[src/rtl/bus_ready_delay_pkg.sv]
// Shared definitions for the bus_ready_delay skid slice: state encoding,
// default data width and a small state-decoding helper.
package bus_ready_delay_pkg;

    localparam int DEFAULT_WIDTH = 8;

    // Encoding 2'd3 is deliberately left unused; the FSM recovers from it to EMPTY.
    typedef enum logic [1:0] {
        EMPTY = 2'd0,
        BUSY  = 2'd1,
        FULL  = 2'd2
    } state_t;

    function automatic logic holds_beat(input state_t s);
        return (s == BUSY) || (s == FULL);
    endfunction

endpackage

[src/rtl/bus_en_reg.sv]
// Width-parameterised load-enable register with synchronous active-low reset.
module bus_en_reg
    import bus_ready_delay_pkg::*;
#(
    parameter int Width = DEFAULT_WIDTH
) (
    input  logic             clk,
    input  logic             rst_n,
    input  logic             en,
    input  logic [Width-1:0] d,
    output logic [Width-1:0] q
);

    always_ff @(posedge clk) begin
        if (!rst_n) begin
            q <= '0;
        end else if (en) begin
            q <= d;
        end
    end

endmodule

[src/rtl/bus_ready_delay.sv]
// Two-entry skid slice: the main register drives data_o, the skid register
// catches the one beat that can arrive while downstream stalls.
module bus_ready_delay
    import bus_ready_delay_pkg::*;
#(
    parameter int Width = DEFAULT_WIDTH
) (
    input  logic             clk,
    input  logic             rst_n,
    input  logic             valid_i,
    output logic             ready_o,
    input  logic [Width-1:0] data_i,
    output logic             valid_o,
    input  logic             ready_i,
    output logic [Width-1:0] data_o
);

    state_t           state_reg;
    state_t           state_next;
    logic             valid_reg;
    logic             valid_next;
    logic             ready_reg;
    logic             ready_next;
    logic             up_hs;
    logic             dn_hs;
    logic             main_en;
    logic             skid_en;
    logic [Width-1:0] main_d;
    logic [Width-1:0] main_q;
    logic [Width-1:0] skid_q;

    assign up_hs   = valid_i && ready_reg;
    assign dn_hs   = valid_reg && ready_i;
    assign ready_o = ready_reg;
    assign valid_o = valid_reg;
    assign data_o  = main_q;

    always_ff @(posedge clk) begin
        if (!rst_n) begin
            state_reg <= EMPTY;
            valid_reg <= 1'b0;
            ready_reg <= 1'b0;
        end else begin
            state_reg <= state_next;
            valid_reg <= valid_next;
            ready_reg <= ready_next;
        end
    end

    always_comb begin
        state_next = state_reg;
        case (state_reg)
            EMPTY: if (up_hs) state_next = BUSY;
            BUSY: begin
                if (up_hs && !dn_hs) begin
                    state_next = FULL;
                end else if (!up_hs && dn_hs) begin
                    state_next = EMPTY;
                end
            end
            FULL:    if (ready_i) state_next = BUSY;
            default: state_next = EMPTY;
        endcase
    end

    // ready/valid are computed from the next state so both leave flops directly.
    always_comb begin
        main_en    = 1'b0;
        skid_en    = 1'b0;
        main_d     = data_i;
        valid_next = holds_beat(state_next);
        ready_next = (state_next != FULL);
        case (state_reg)
            EMPTY: main_en = up_hs;
            BUSY: begin
                main_en = up_hs && dn_hs;
                skid_en = up_hs && !dn_hs;
            end
            FULL: begin
                main_en = ready_i;
                main_d  = skid_q;
            end
            default: ;
        endcase
    end

    bus_en_reg #(.Width(Width)) u_main (
        .clk   (clk),
        .rst_n (rst_n),
        .en    (main_en),
        .d     (main_d),
        .q     (main_q)
    );

    bus_en_reg #(.Width(Width)) u_skid (
        .clk   (clk),
        .rst_n (rst_n),
        .en    (skid_en),
        .d     (data_i),
        .q     (skid_q)
    );

endmodule

[config.mk]
export PLATFORM = ihp-sg13g2
export DESIGN_NAME = bus_ready_delay
export DESIGN_NICKNAME = d
export VERILOG_FILES = /design/src/rtl/bus_ready_delay_pkg.sv /design/src/rtl/bus_en_reg.sv /design/src/rtl/bus_ready_delay.sv
export SDC_FILE = /design/constraint.sdc
export NUM_CORES = 1
export LEC_CHECK = 0
export BUFFER_PORTS_ARGS = -buffer_cell sg13g2_buf_4
export CORE_ASPECT_RATIO = 0.75
export CORE_MARGIN = 35
export CORE_UTILIZATION = 23
export CTS_CLUSTER_SIZE = 7
export DETAILED_ROUTE_END_ITERATION = 10
export SKIP_LAST_GASP = 1
export SLEW_MARGIN = 5
export SYNTH_ARGS = -nofsm -noshare
export SYNTH_HDL_FRONTEND = slang
export SYNTH_HIERARCHICAL = 1
export SYNTH_SLANG_ARGS = --single-unit
[constraint.sdc]
create_clock -name clk -period 1.25 [get_ports clk]
set_clock_uncertainty 0.05 [all_clocks]
set_input_delay 0.125 -clock clk [delete_from_list [all_inputs] [get_ports clk]]
set_output_delay 0.125 -clock clk [all_outputs]
set_load 0.01 [all_outputs]
[ihp-sg13g2_excerpts/config.mk]
# Excerpt of ihp-sg13g2/config.mk
# A value set with ?= is a default, which the design's own settings replace.
export DONT_USE_CELLS += \
sg13g2_lgcp_1 \
sg13g2_sighold \
sg13g2_slgcp_1 \
sg13g2_dfrbp_2
export IO_PLACER_V ?= Metal2
export IO_PLACER_H ?= Metal3
export CORE_MARGIN ?= 17.5
export PLACE_DENSITY ?= 0.65
export MIN_ROUTING_LAYER    ?= Metal2
export MAX_ROUTING_LAYER    ?= Metal5
[ihp-sg13g2_excerpts/tech.lef]
# Excerpt of ihp-sg13g2/lef/sg13g2_tech.lef
LAYER Metal1
  TYPE ROUTING ;
  DIRECTION HORIZONTAL ;
  PITCH 0.42 ;
  WIDTH 0.16 ;
END Metal1
LAYER Metal2
  TYPE ROUTING ;
  DIRECTION VERTICAL ;
  PITCH 0.48 ;
  WIDTH 0.20 ;
END Metal2
LAYER Metal3
  TYPE ROUTING ;
  DIRECTION HORIZONTAL ;
  PITCH 0.42 ;
  WIDTH 0.20 ;
END Metal3
LAYER Metal4
  TYPE ROUTING ;
  DIRECTION VERTICAL ;
  PITCH 0.48 ;
  WIDTH 0.20 ;
END Metal4
LAYER Metal5
  TYPE ROUTING ;
  DIRECTION HORIZONTAL ;
  PITCH 0.42 ;
  WIDTH 0.20 ;
END Metal5
# Excerpt of ihp-sg13g2/lef/sg13g2_stdcell.lef
SITE CoreSite
  CLASS CORE ;
  SIZE 0.48 BY 3.78 ;
END CoreSite
[ihp-sg13g2_excerpts/setRC.tcl]
# Excerpt of ihp-sg13g2/setRC.tcl
# kohm/um and pF/um, for estimates until the routed wires are extracted.
set_layer_rc -layer Metal2 -resistance 2.53519E-03 -capacitance 1.69121E-04
set_layer_rc -layer Metal3 -resistance 1.54329E-03 -capacitance 1.82832E-04
set_layer_rc -layer Metal4 -resistance 6.31424E-04 -capacitance 1.66454E-04
set_layer_rc -layer Metal5 -resistance 6.84051E-04 -capacitance 8.57431E-05
set_wire_rc -signal -resistance 2.07259E-03 -capacitance 1.73072E-04
set_wire_rc -clock -resistance 2.48603E-03 -capacitance 1.44812E-04
[ihp-sg13g2_excerpts/cells.lib]
/* Parts of the Liberty data used for synthesis and timing (excerpt, values as in the source).
   Cells: for some kinds of gate, the type with the most total area after synthesis of run 1. Some
   cells of the worst setup path after layout of run 1 are included. Delay tables are given for some
   arcs of that path, cut to the rows and columns near its slews and loads. Where several tables fit
   an arc's edges, the slowest sets its delay; tables that set no delay on this path are left out.
   Other cells, attributes and tables are omitted. */
/* ihp-sg13g2/lib/sg13g2_stdcell_typ_1p20V_25C.lib */
library (sg13g2_stdcell_typ_1p20V_25C) {
  delay_model : table_lookup;
  capacitive_load_unit (1,pf);
  leakage_power_unit : "1pW";
  time_unit : "1ns";
  voltage_unit : "1V";
  nom_temperature : 25;
  nom_voltage : 1.2;
  operating_conditions (sg13g2_stdcell_typ_1p20V_25C) {
    process : 1;
    temperature : 25;
    voltage : 1.2;
  }
  lu_table_template (TIMING_DELAY_7x7ds1) {
    variable_1 : input_net_transition;
    variable_2 : total_output_net_capacitance;
  }
  cell (sg13g2_and2_1) {
    area : 9.072;
    cell_leakage_power : 137.61;
    pin (X) {
      direction : "output";
      function : "(A*B)";
      timing () {
        related_pin : "B";
        timing_sense : positive_unate;
        timing_type : combinational;
        cell_fall (TIMING_DELAY_7x7ds1) {
          index_1 ("0.0186, 0.0966, 0.174");
          index_2 ("0.001, 0.0234, 0.039");
          values ( \
            "0.0614448, 0.117965, 0.153018", \
            "0.0973659, 0.155017, 0.190214", \
            "0.120862, 0.179861, 0.215178" \
          );
        }
      }
    }
    pin (A) {
      direction : "input";
      capacitance : 0.00254256;
    }
    pin (B) {
      direction : "input";
      capacitance : 0.00253612;
    }
  }
  cell (sg13g2_buf_1) {
    area : 7.2576;
    pin (X) {
      direction : "output";
      function : "A";
      timing () {
        related_pin : "A";
        timing_sense : positive_unate;
        timing_type : combinational;
        cell_rise (TIMING_DELAY_7x7ds1) {
          index_1 ("0.0186, 0.0966");
          index_2 ("0.0234, 0.039");
          values ( \
            "0.115315, 0.158891", \
            "0.149228, 0.192875" \
          );
        }
      }
    }
    pin (A) {
      direction : "input";
      capacitance : 0.00226339;
    }
  }
  cell (sg13g2_buf_16) {
    area : 45.36;
    cell_leakage_power : 1385.39;
    pin (X) {
      direction : "output";
      function : "A";
    }
    pin (A) {
      direction : "input";
      capacitance : 0.0170499;
    }
  }
  cell (sg13g2_dfrbpq_1) {
    area : 48.9888;
    cell_leakage_power : 510.516;
    pin (Q) {
      direction : "output";
      function : "IQ";
    }
    pin (CLK) {
      direction : "input";
      capacitance : 0.00276968;
    }
    pin (D) {
      direction : "input";
      capacitance : 0.00141962;
    }
    pin (RESET_B) {
      direction : "input";
      capacitance : 0.00508666;
    }
    ff (IQ,IQN) {
      clear : "RESET_B'";
      clocked_on : "CLK";
      next_state : "D";
    }
  }
  cell (sg13g2_mux2_1) {
    area : 18.144;
    cell_leakage_power : 246.339;
    pin (X) {
      direction : "output";
      function : "(!S*A0)+(S*A1)";
      timing () {
        related_pin : "S";
        timing_sense : negative_unate;
        timing_type : combinational;
        when : "(A0 * !A1)";
        cell_fall (TIMING_DELAY_7x7ds1) {
          index_1 ("0.0966, 0.174");
          index_2 ("0.001, 0.0234, 0.039");
          values ( \
            "0.171992, 0.237997, 0.274246", \
            "0.193266, 0.259153, 0.295551" \
          );
        }
      }
    }
    pin (A0) {
      direction : "input";
      capacitance : 0.00278055;
    }
    pin (A1) {
      direction : "input";
      capacitance : 0.00288461;
    }
    pin (S) {
      direction : "input";
      capacitance : 0.00505031;
    }
  }
  cell (sg13g2_nand3_1) {
    area : 9.072;
    pin (Y) {
      direction : "output";
      function : "!(A*B*C)";
      timing () {
        related_pin : "C";
        timing_sense : negative_unate;
        timing_type : combinational;
        cell_fall (TIMING_DELAY_7x7ds1) {
          index_1 ("0.0966, 0.174");
          index_2 ("0.001, 0.0234");
          values ( \
            "0.0828929, 0.223763", \
            "0.099889, 0.250183" \
          );
        }
      }
    }
    pin (A) {
      direction : "input";
      capacitance : 0.00287977;
    }
    pin (B) {
      direction : "input";
      capacitance : 0.00300949;
    }
    pin (C) {
      direction : "input";
      capacitance : 0.00297917;
    }
  }
  cell (sg13g2_nor2_1) {
    area : 7.2576;
    pin (Y) {
      direction : "output";
      function : "!(A+B)";
      timing () {
        related_pin : "B";
        timing_sense : negative_unate;
        timing_type : combinational;
        cell_rise (TIMING_DELAY_7x7ds1) {
          index_1 ("0.0186, 0.0966");
          index_2 ("0.001, 0.0234");
          values ( \
            "0.0354437, 0.167884", \
            "0.0583183, 0.203188" \
          );
        }
      }
    }
    pin (A) {
      direction : "input";
      capacitance : 0.00304068;
    }
    pin (B) {
      direction : "input";
      capacitance : 0.00291906;
    }
  }
}
# [Cells and area after synthesis of run 1, for the excerpt's cell types]
[synth_cell_usage] lib_cell="dfrbpq_1" n=20 area_um2=979.8
[synth_cell_usage] lib_cell="mux2_1" n=16 area_um2=290.3
[synth_cell_usage] lib_cell="and2_1" n=18 area_um2=163.3
[synth_cell_usage] lib_cell="buf_16" n=2 area_um2=90.7
[synth_cell_usage] lib_cell="nand3_1" n=4 area_um2=36.3
[synth_cell_usage] lib_cell="nor2_1" n=3 area_um2=21.8
[synth_cell_usage] lib_cell="other types (14)" n=26 area_um2=339.3
[synth_cell_usage] lib_cell="all cells" n=89 area_um2=1921.4

# [Cell delays on the worst setup path of the routed design of run 1]
# With extracted wires. A load is pins plus wire; the timer also models wire resistance, so a delay can differ from the table's value at that load.
[layout_path_start] path_kind="register -> register" launch_clock_arrival_ns=0.1866
[layout_path_arcs] lib_cell="dfrbpq_1" pins="CLK to Q" edges="rise to rise" input_wire_delay_ns=0.0000 in_slew_ns=0.0402 load_pF=0.0170 cell_delay_ns=0.2133 t_out_ns=0.3999
[layout_path_arcs] lib_cell="nand2_2" pins="B to Y" edges="rise to fall" input_wire_delay_ns=0.0001 in_slew_ns=0.0768 load_pF=0.0111 cell_delay_ns=0.0754 t_out_ns=0.4753
[layout_path_arcs] lib_cell="nor2_1" pins="B to Y" edges="fall to rise" input_wire_delay_ns=0.0001 in_slew_ns=0.0484 load_pF=0.0142 cell_delay_ns=0.1248 t_out_ns=0.6002
[layout_path_arcs] lib_cell="nand3_1" pins="C to Y" edges="rise to fall" input_wire_delay_ns=0.0001 in_slew_ns=0.1335 load_pF=0.0042 cell_delay_ns=0.1118 t_out_ns=0.7120
[layout_path_arcs] lib_cell="o21ai_1" pins="B1 to Y" edges="fall to rise" input_wire_delay_ns=0.0000 in_slew_ns=0.0657 load_pF=0.0060 cell_delay_ns=0.0604 t_out_ns=0.7725
[layout_path_arcs] lib_cell="buf_1" pins="A to X" edges="rise to rise" input_wire_delay_ns=0.0000 in_slew_ns=0.0965 load_pF=0.0301 cell_delay_ns=0.1677 t_out_ns=0.9403
[layout_path_arcs] lib_cell="mux2_1" pins="S to X" edges="rise to fall" input_wire_delay_ns=0.0002 in_slew_ns=0.1288 load_pF=0.0033 cell_delay_ns=0.1877 t_out_ns=1.1282
[layout_path_arcs] lib_cell="and2_1" pins="B to X" edges="fall to fall" input_wire_delay_ns=0.0000 in_slew_ns=0.0360 load_pF=0.0022 cell_delay_ns=0.0726 t_out_ns=1.2008
[layout_capture] t_arrival_ns=1.2008 t_required_ns=1.2784 path_slack_ns=0.0776

==> results of run 1 <==
==> per-layer routing <==
metal / GRT usage / vias up / routed length [um] / share of wire
Metal5: 0 / - / 0 / 0
Metal4: 0 / 0 / 30 / 0.0088
Metal3: 0.03177 / 10 / 1557 / 0.46
Metal2: 0.04430 / 281 / 1824 / 0.53
Metal1: - / 388 / - / -
==> layout by cell type, fill, tap and decap left out, types with 3 or more instances in the layout <==
master,instances
and2_1,18
mux2_1,16
buf_1,5
tiehi,20
nor2_1,3
dfrbpq_1,20
buf_4,27
nand3_1,4
mux2_2,8
==> power by group through the flow <==
stage	registers, mW	clock network [mW]	logic [mW]
finish	0.912	0.287	0.146
global route	0.913	0.327	0.161
CTS	0.912	0.301	0.149
detailed placement	0.923	0	0.149
global placement	0.923	0	0.148
floorplan	0.923	0	0.0949
==> through the flow <==
stage               worst slack (ps)  TNS [ps]
floorplan                      109.0         0
global placement               118.6         0
detailed placement             82.88         0
CTS                            69.84         0
global route                  -13.07    -71.80
finish                         77.56         0
==> worst max path at each step <==
stage / to
final: u_main/q[6]
after detailed placement: u_main/q[6]
after global routing: u_main/q[7]
after global placement: u_main/q[7]
after CTS: u_main/q[6]
after floorplan: u_main/q[0]
==> logic make-up (layout without fill, tap and decap cells) <==
kind of cell / Yosys count / count (layout) / synth area share
AND/OR/NAND/NOR: 31 / 31 / 0.1473
buffers and inverters: 6 / 35 / 0.07082
flip-flops: 20 / 20 / 0.5099
other: 3 / 20 / 0.01133
multiplexers: 24 / 24 / 0.2342
AO/OA/AOI/OAI: 5 / 5 / 0.02642
==> cell type report <==
| class | count | share of cell area |
|---|---|---|
| flip-flops and latches | 20 | 0.4154 |
| tie cells | 20 | 0.06154 |
| clock buffers | 5 | 0.03077 |
| inverters | 3 | 0.009231 |
| multi-input cells | 60 | 0.3323 |
| repair buffers | 27 | 0.1508 |
==> repair_timing <==
action,in CTS,in global routing
endpoints found under the setup margin,0,7
setup buffers,0,0
hold endpoints to repair,0,0
==> impl_metrics.tcl, run 1 <==
set metrics [dict create \
    ys_ff_latch 20 \
    clock_latency_ps 190 \
    synthTopCellsByArea "dfrbpq_1 (51%), mux2_1 (15%), and2_1 (8.5%)" \
    cts_inserted_buffers 5 \
    hold_class "in2reg" \
    critPathLaunch "ready_o" \
    portBuffers 21 \
    ctsResizeCount 0 \
    drv_slew 0 \
    drv_fanout 0 \
    grt_pass1_vias 783 \
    dr.pass1.iters 2 \
    outcome "completed" \
    hold_viol_final 0 \
    avgSynthCellArea_um2 21.59 \
    drc 0 \
    die_y_um 149.2 \
    hold_buffers 0 \
    dpl_cell_area_um2 2286 \
    antennaDiodeCount 0 \
    crit_required_ps 1280 \
    design.final.nets 149 \
    io_pins 22 \
    fillers 528 \
    path_clk_slew_ps 40 \
    syn_to_final_growth_pct 22.76 \
    combPwrFrac 0.109 \
    fin_util 0.2968 \
    regArea_um2 979.8 \
    crit_type "reg2reg" \
    final_cell_area_um2 2359 \
    netlist_area_um2 1921 \
    synth_ff_type "dfrbpq_1" \
    reg2reg_slack_ps 80 \
    core_region_area_um2 7947 \
    ir_drop_v 0.003841 \
    synth_top_area_frac 0.5099 \
    dieArea_um2 26180 \
    synthCells 89 \
    leakagePower_nw 361.5 \
    htreeDepth 2 \
    nWellTaps 0 \
    finalCritPeriodShare 0.9379 \
    whs_ps 43.03 \
    synth_commonest_cells "dfrbpq_1 (20), and2_1 (18), mux2_1 (16)" \
    hpwlAfterDp_um 2827 \
    critPathMaxFanout 4 \
    r2r_cells 7 \
    ctsLongestPathBuffers 2 \
    p_int_mw 1.137 \
    pwr-share-seq 0.678 \
    drt_iter0_drc 46 \
    worst_path_max_delay_cell "dfrbpq_1" \
    critPathTopFamily "simple AND/OR/NAND/NOR gates" \
    power_density_nw_per_um2 570.2 \
    grt_overflow_total 0 \
    final_cells 135 \
    switching_share 0.1542 \
    clkPwrFrac 0.213 \
    rr_startpoint "ready_o" \
    final_layout_size_suffix_gt1_frac 0.2889 \
    p_sw_mw 0.2074 \
    grt_pass1_wl_um 5133 \
    fin_total_pwr_mw 1.345 \
    ys_seq_area_frac 0.5099 \
    critPathBufInv 1 \
    yosysMostFrequentCell "dfrbpq_1" \
    grt.total_usage 0.01868 \
    dpl.cell_count 130 \
    viasPerCell 5.030 \
    antenna_found_initial 0 \
    netlist-cell-type-count 20 \
    synth_area_leader_cell "dfrbpq_1" \
    wl_um 3412 \
    min_to "ready_o" \
    cap_violations 0 \
    crit_cells 7 \
    hp-start "rst_n" \
    multi_input_comb_area_um2 783.8 \
    whs_path_depth 2 \
    r2r_end "u_main/q[6]" \
    fp.dieW_um 175.5 \
    cp.arrival_ps 1200 \
    initial_core_util 0.2418 \
    place_congestion 0.4813 \
    clock-sinks 20 \
    setup_viol 0 \
    cpPeakStageDelay_ps 210 \
    via_count 679 \
    min_period_ps 1172 \
    worstMarginPinSlew_ps 246.6 \
    clock_tree.root_cell "buf_4" \
    wire_per_inst_um 25.27 \
    ys_warn_count 5 \
    fmax_mhz 852.9 \
    rows 20 \
    crit_path_start_kind "flop" \
    crit_chain "nand2_2 > nor2_1 > nand3_1 > o21ai_1 > buf_1 > mux2_1 > and2_1" \
    grt_max_degree 9 \
    endpoint_kind "flop" \
    tritoncts "done" \
    ant_nets 0 \
    rsz0062_at_grt "yes" \
    slew_headroom 0.9017 \
]
Note: power is estimated with default switching activity, not from simulation.
==> run 2, diff against run 1 <==
PLACE_DENSITY = 0.47   (was default)
==> impl_metrics.tcl, run 2 (synthesis results as in run 1) <==
set metrics [dict create \
    fmax_mhz 884.0 \
    cpPeakStageDelay_ps 210 \
    syn_to_final_growth_pct 22.19 \
    drc 0 \
    htreeDepth 2 \
    dpl_cell_area_um2 2273 \
    initial_core_util 0.2418 \
    whs_path_depth 2 \
    crit_chain "nand2_2 > nor2_1 > nand3_1 > o21ai_1 > buf_4 > mux2_1 > and2_1" \
    place_congestion 0.4819 \
    slew_headroom 0.9394 \
    setup_viol 0 \
    layout_commonest_cell "buf_4" \
    die_y_um 149.2 \
    ctsLongestPathBuffers 2 \
    fillers 547 \
    grt.total_usage 0.01913 \
    hold_class "in2reg" \
    crit_path_start_kind "flop" \
    whs_ps 52.35 \
    worst_path_max_delay_cell "dfrbpq_1" \
    final_layout_size_suffix_gt1_frac 0.3083 \
    r2r_cells 7 \
    dr.pass1.iters 4 \
    grt_pass1_wl_um 5306 \
    antenna_found_initial 0 \
    leakagePower_nw 359.5 \
    grt_overflow_total 0 \
    crit_required_ps 1270 \
    finalCritPeriodShare 0.9050 \
    via_count 679 \
    endpoint_kind "flop" \
    worstMarginPinSlew_ps 151.9 \
    hpwlAfterDp_um 2736 \
    hold_buffers 0 \
    tritoncts "done" \
    hold_viol_final 0 \
    drt_iter0_drc 10 \
    min_period_ps 1131 \
    core_region_area_um2 7947 \
    drv_fanout 0 \
    drv_slew 0 \
    portBuffers 21 \
    ant_nets 0 \
    outcome "completed" \
    final_cell_area_um2 2348 \
    ir_drop_v 0.002795 \
    rows 20 \
    cts_inserted_buffers 5 \
    grt_pass1_vias 798 \
    clock_tree.root_cell "buf_4" \
    viasPerCell 5.105 \
    power_density_nw_per_um2 573.3 \
    fin_total_pwr_mw 1.346 \
    io_pins 22 \
    clock_latency_ps 180 \
    rsz0062_at_grt "no" \
    setup_tns_ps 0 \
    final_cell_mix "buf_4 (27), dfrbpq_1 (20), tiehi (20), and2_1 (17), mux2_1 (16)" \
    design.final.nets 147 \
    antennaDiodeCount 0 \
    wl_um 3424 \
    crit_type "reg2reg" \
    cp.arrival_ps 1150 \
    wire_per_inst_um 25.74 \
    fin_util 0.2954 \
    cap_violations 0 \
    clock-sinks 20 \
    dieArea_um2 26180 \
    nWellTaps 0 \
    critPathMaxFanout 8 \
    grt_max_degree 9 \
    path_clk_slew_ps 40 \
    fp.dieW_um 175.5 \
]
## run 2: cell count changes in the layout (fill, tap and decap cells not counted), sizes merged
cell	previous run	this run
buf	32	30
## run 2: repair_timing
item                       CTS  global route
setup endpoints to repair    0             3
hold endpoints to repair     0             0
setup buffers                0             0
gates resized for setup      0             1
## run 2: where the power goes
| group | internal [mW] | switching (mW) | total [mW] |
|---|---|---|---|
| clock network | 0.147 | 0.141 | 0.288 |
| logic | 0.0908 | 0.0555 | 0.146 |
| registers | 0.900 | 0.0121 | 0.912 |
| total | 1.14 | 0.208 | 1.35 |
## run 2: per-stage QoR
stage / setup slack, ps / std cells
3_3_place_gp: 108.5 / 128
5_1_grt: 29.81 / 133
6_report: 118.7 / 133
3_5_place_dp: 111.5 / 128
4_1_cts: 91.23 / 133
2_1_floorplan: 109.0 / 106
## run 2: final timing paths
kind	slack, ps	to	startpoint
max	120	u_main/q[4]	ready_o
min	50	ready_o	rst_n
max reg2reg	120	u_main/q[4]	ready_o
min reg2reg	290	state_reg[0]	ready_o
## run 2: final cells by class
class,instances,area (um^2),area share
flip-flops and latches,20,979.8,0.4173
multi-input cells,60,785.6,0.3346
repair buffers,25,342.9,0.1461
tie cells,20,145.2,0.06182
clock buffers,5,72.58,0.03091
inverters,3,21.77,0.009274
## run 2: worst max-delay path: cells and delay by family, from the launching register on
kind	cells	cell delay (ps)
compound gates	1	60
buf+inv	1	150
flops	1	210
mux	1	170
simple gates	4	370
## run 2: per-layer routing
layer	share of wire	vias up	track usage	wire length, um
Metal4	0.0038	0	0	13
Metal3	0.51	2	0.03626	1730
Metal5	0	-	0	0
Metal1	-	385	-	-
Metal2	0.49	292	0.04057	1681
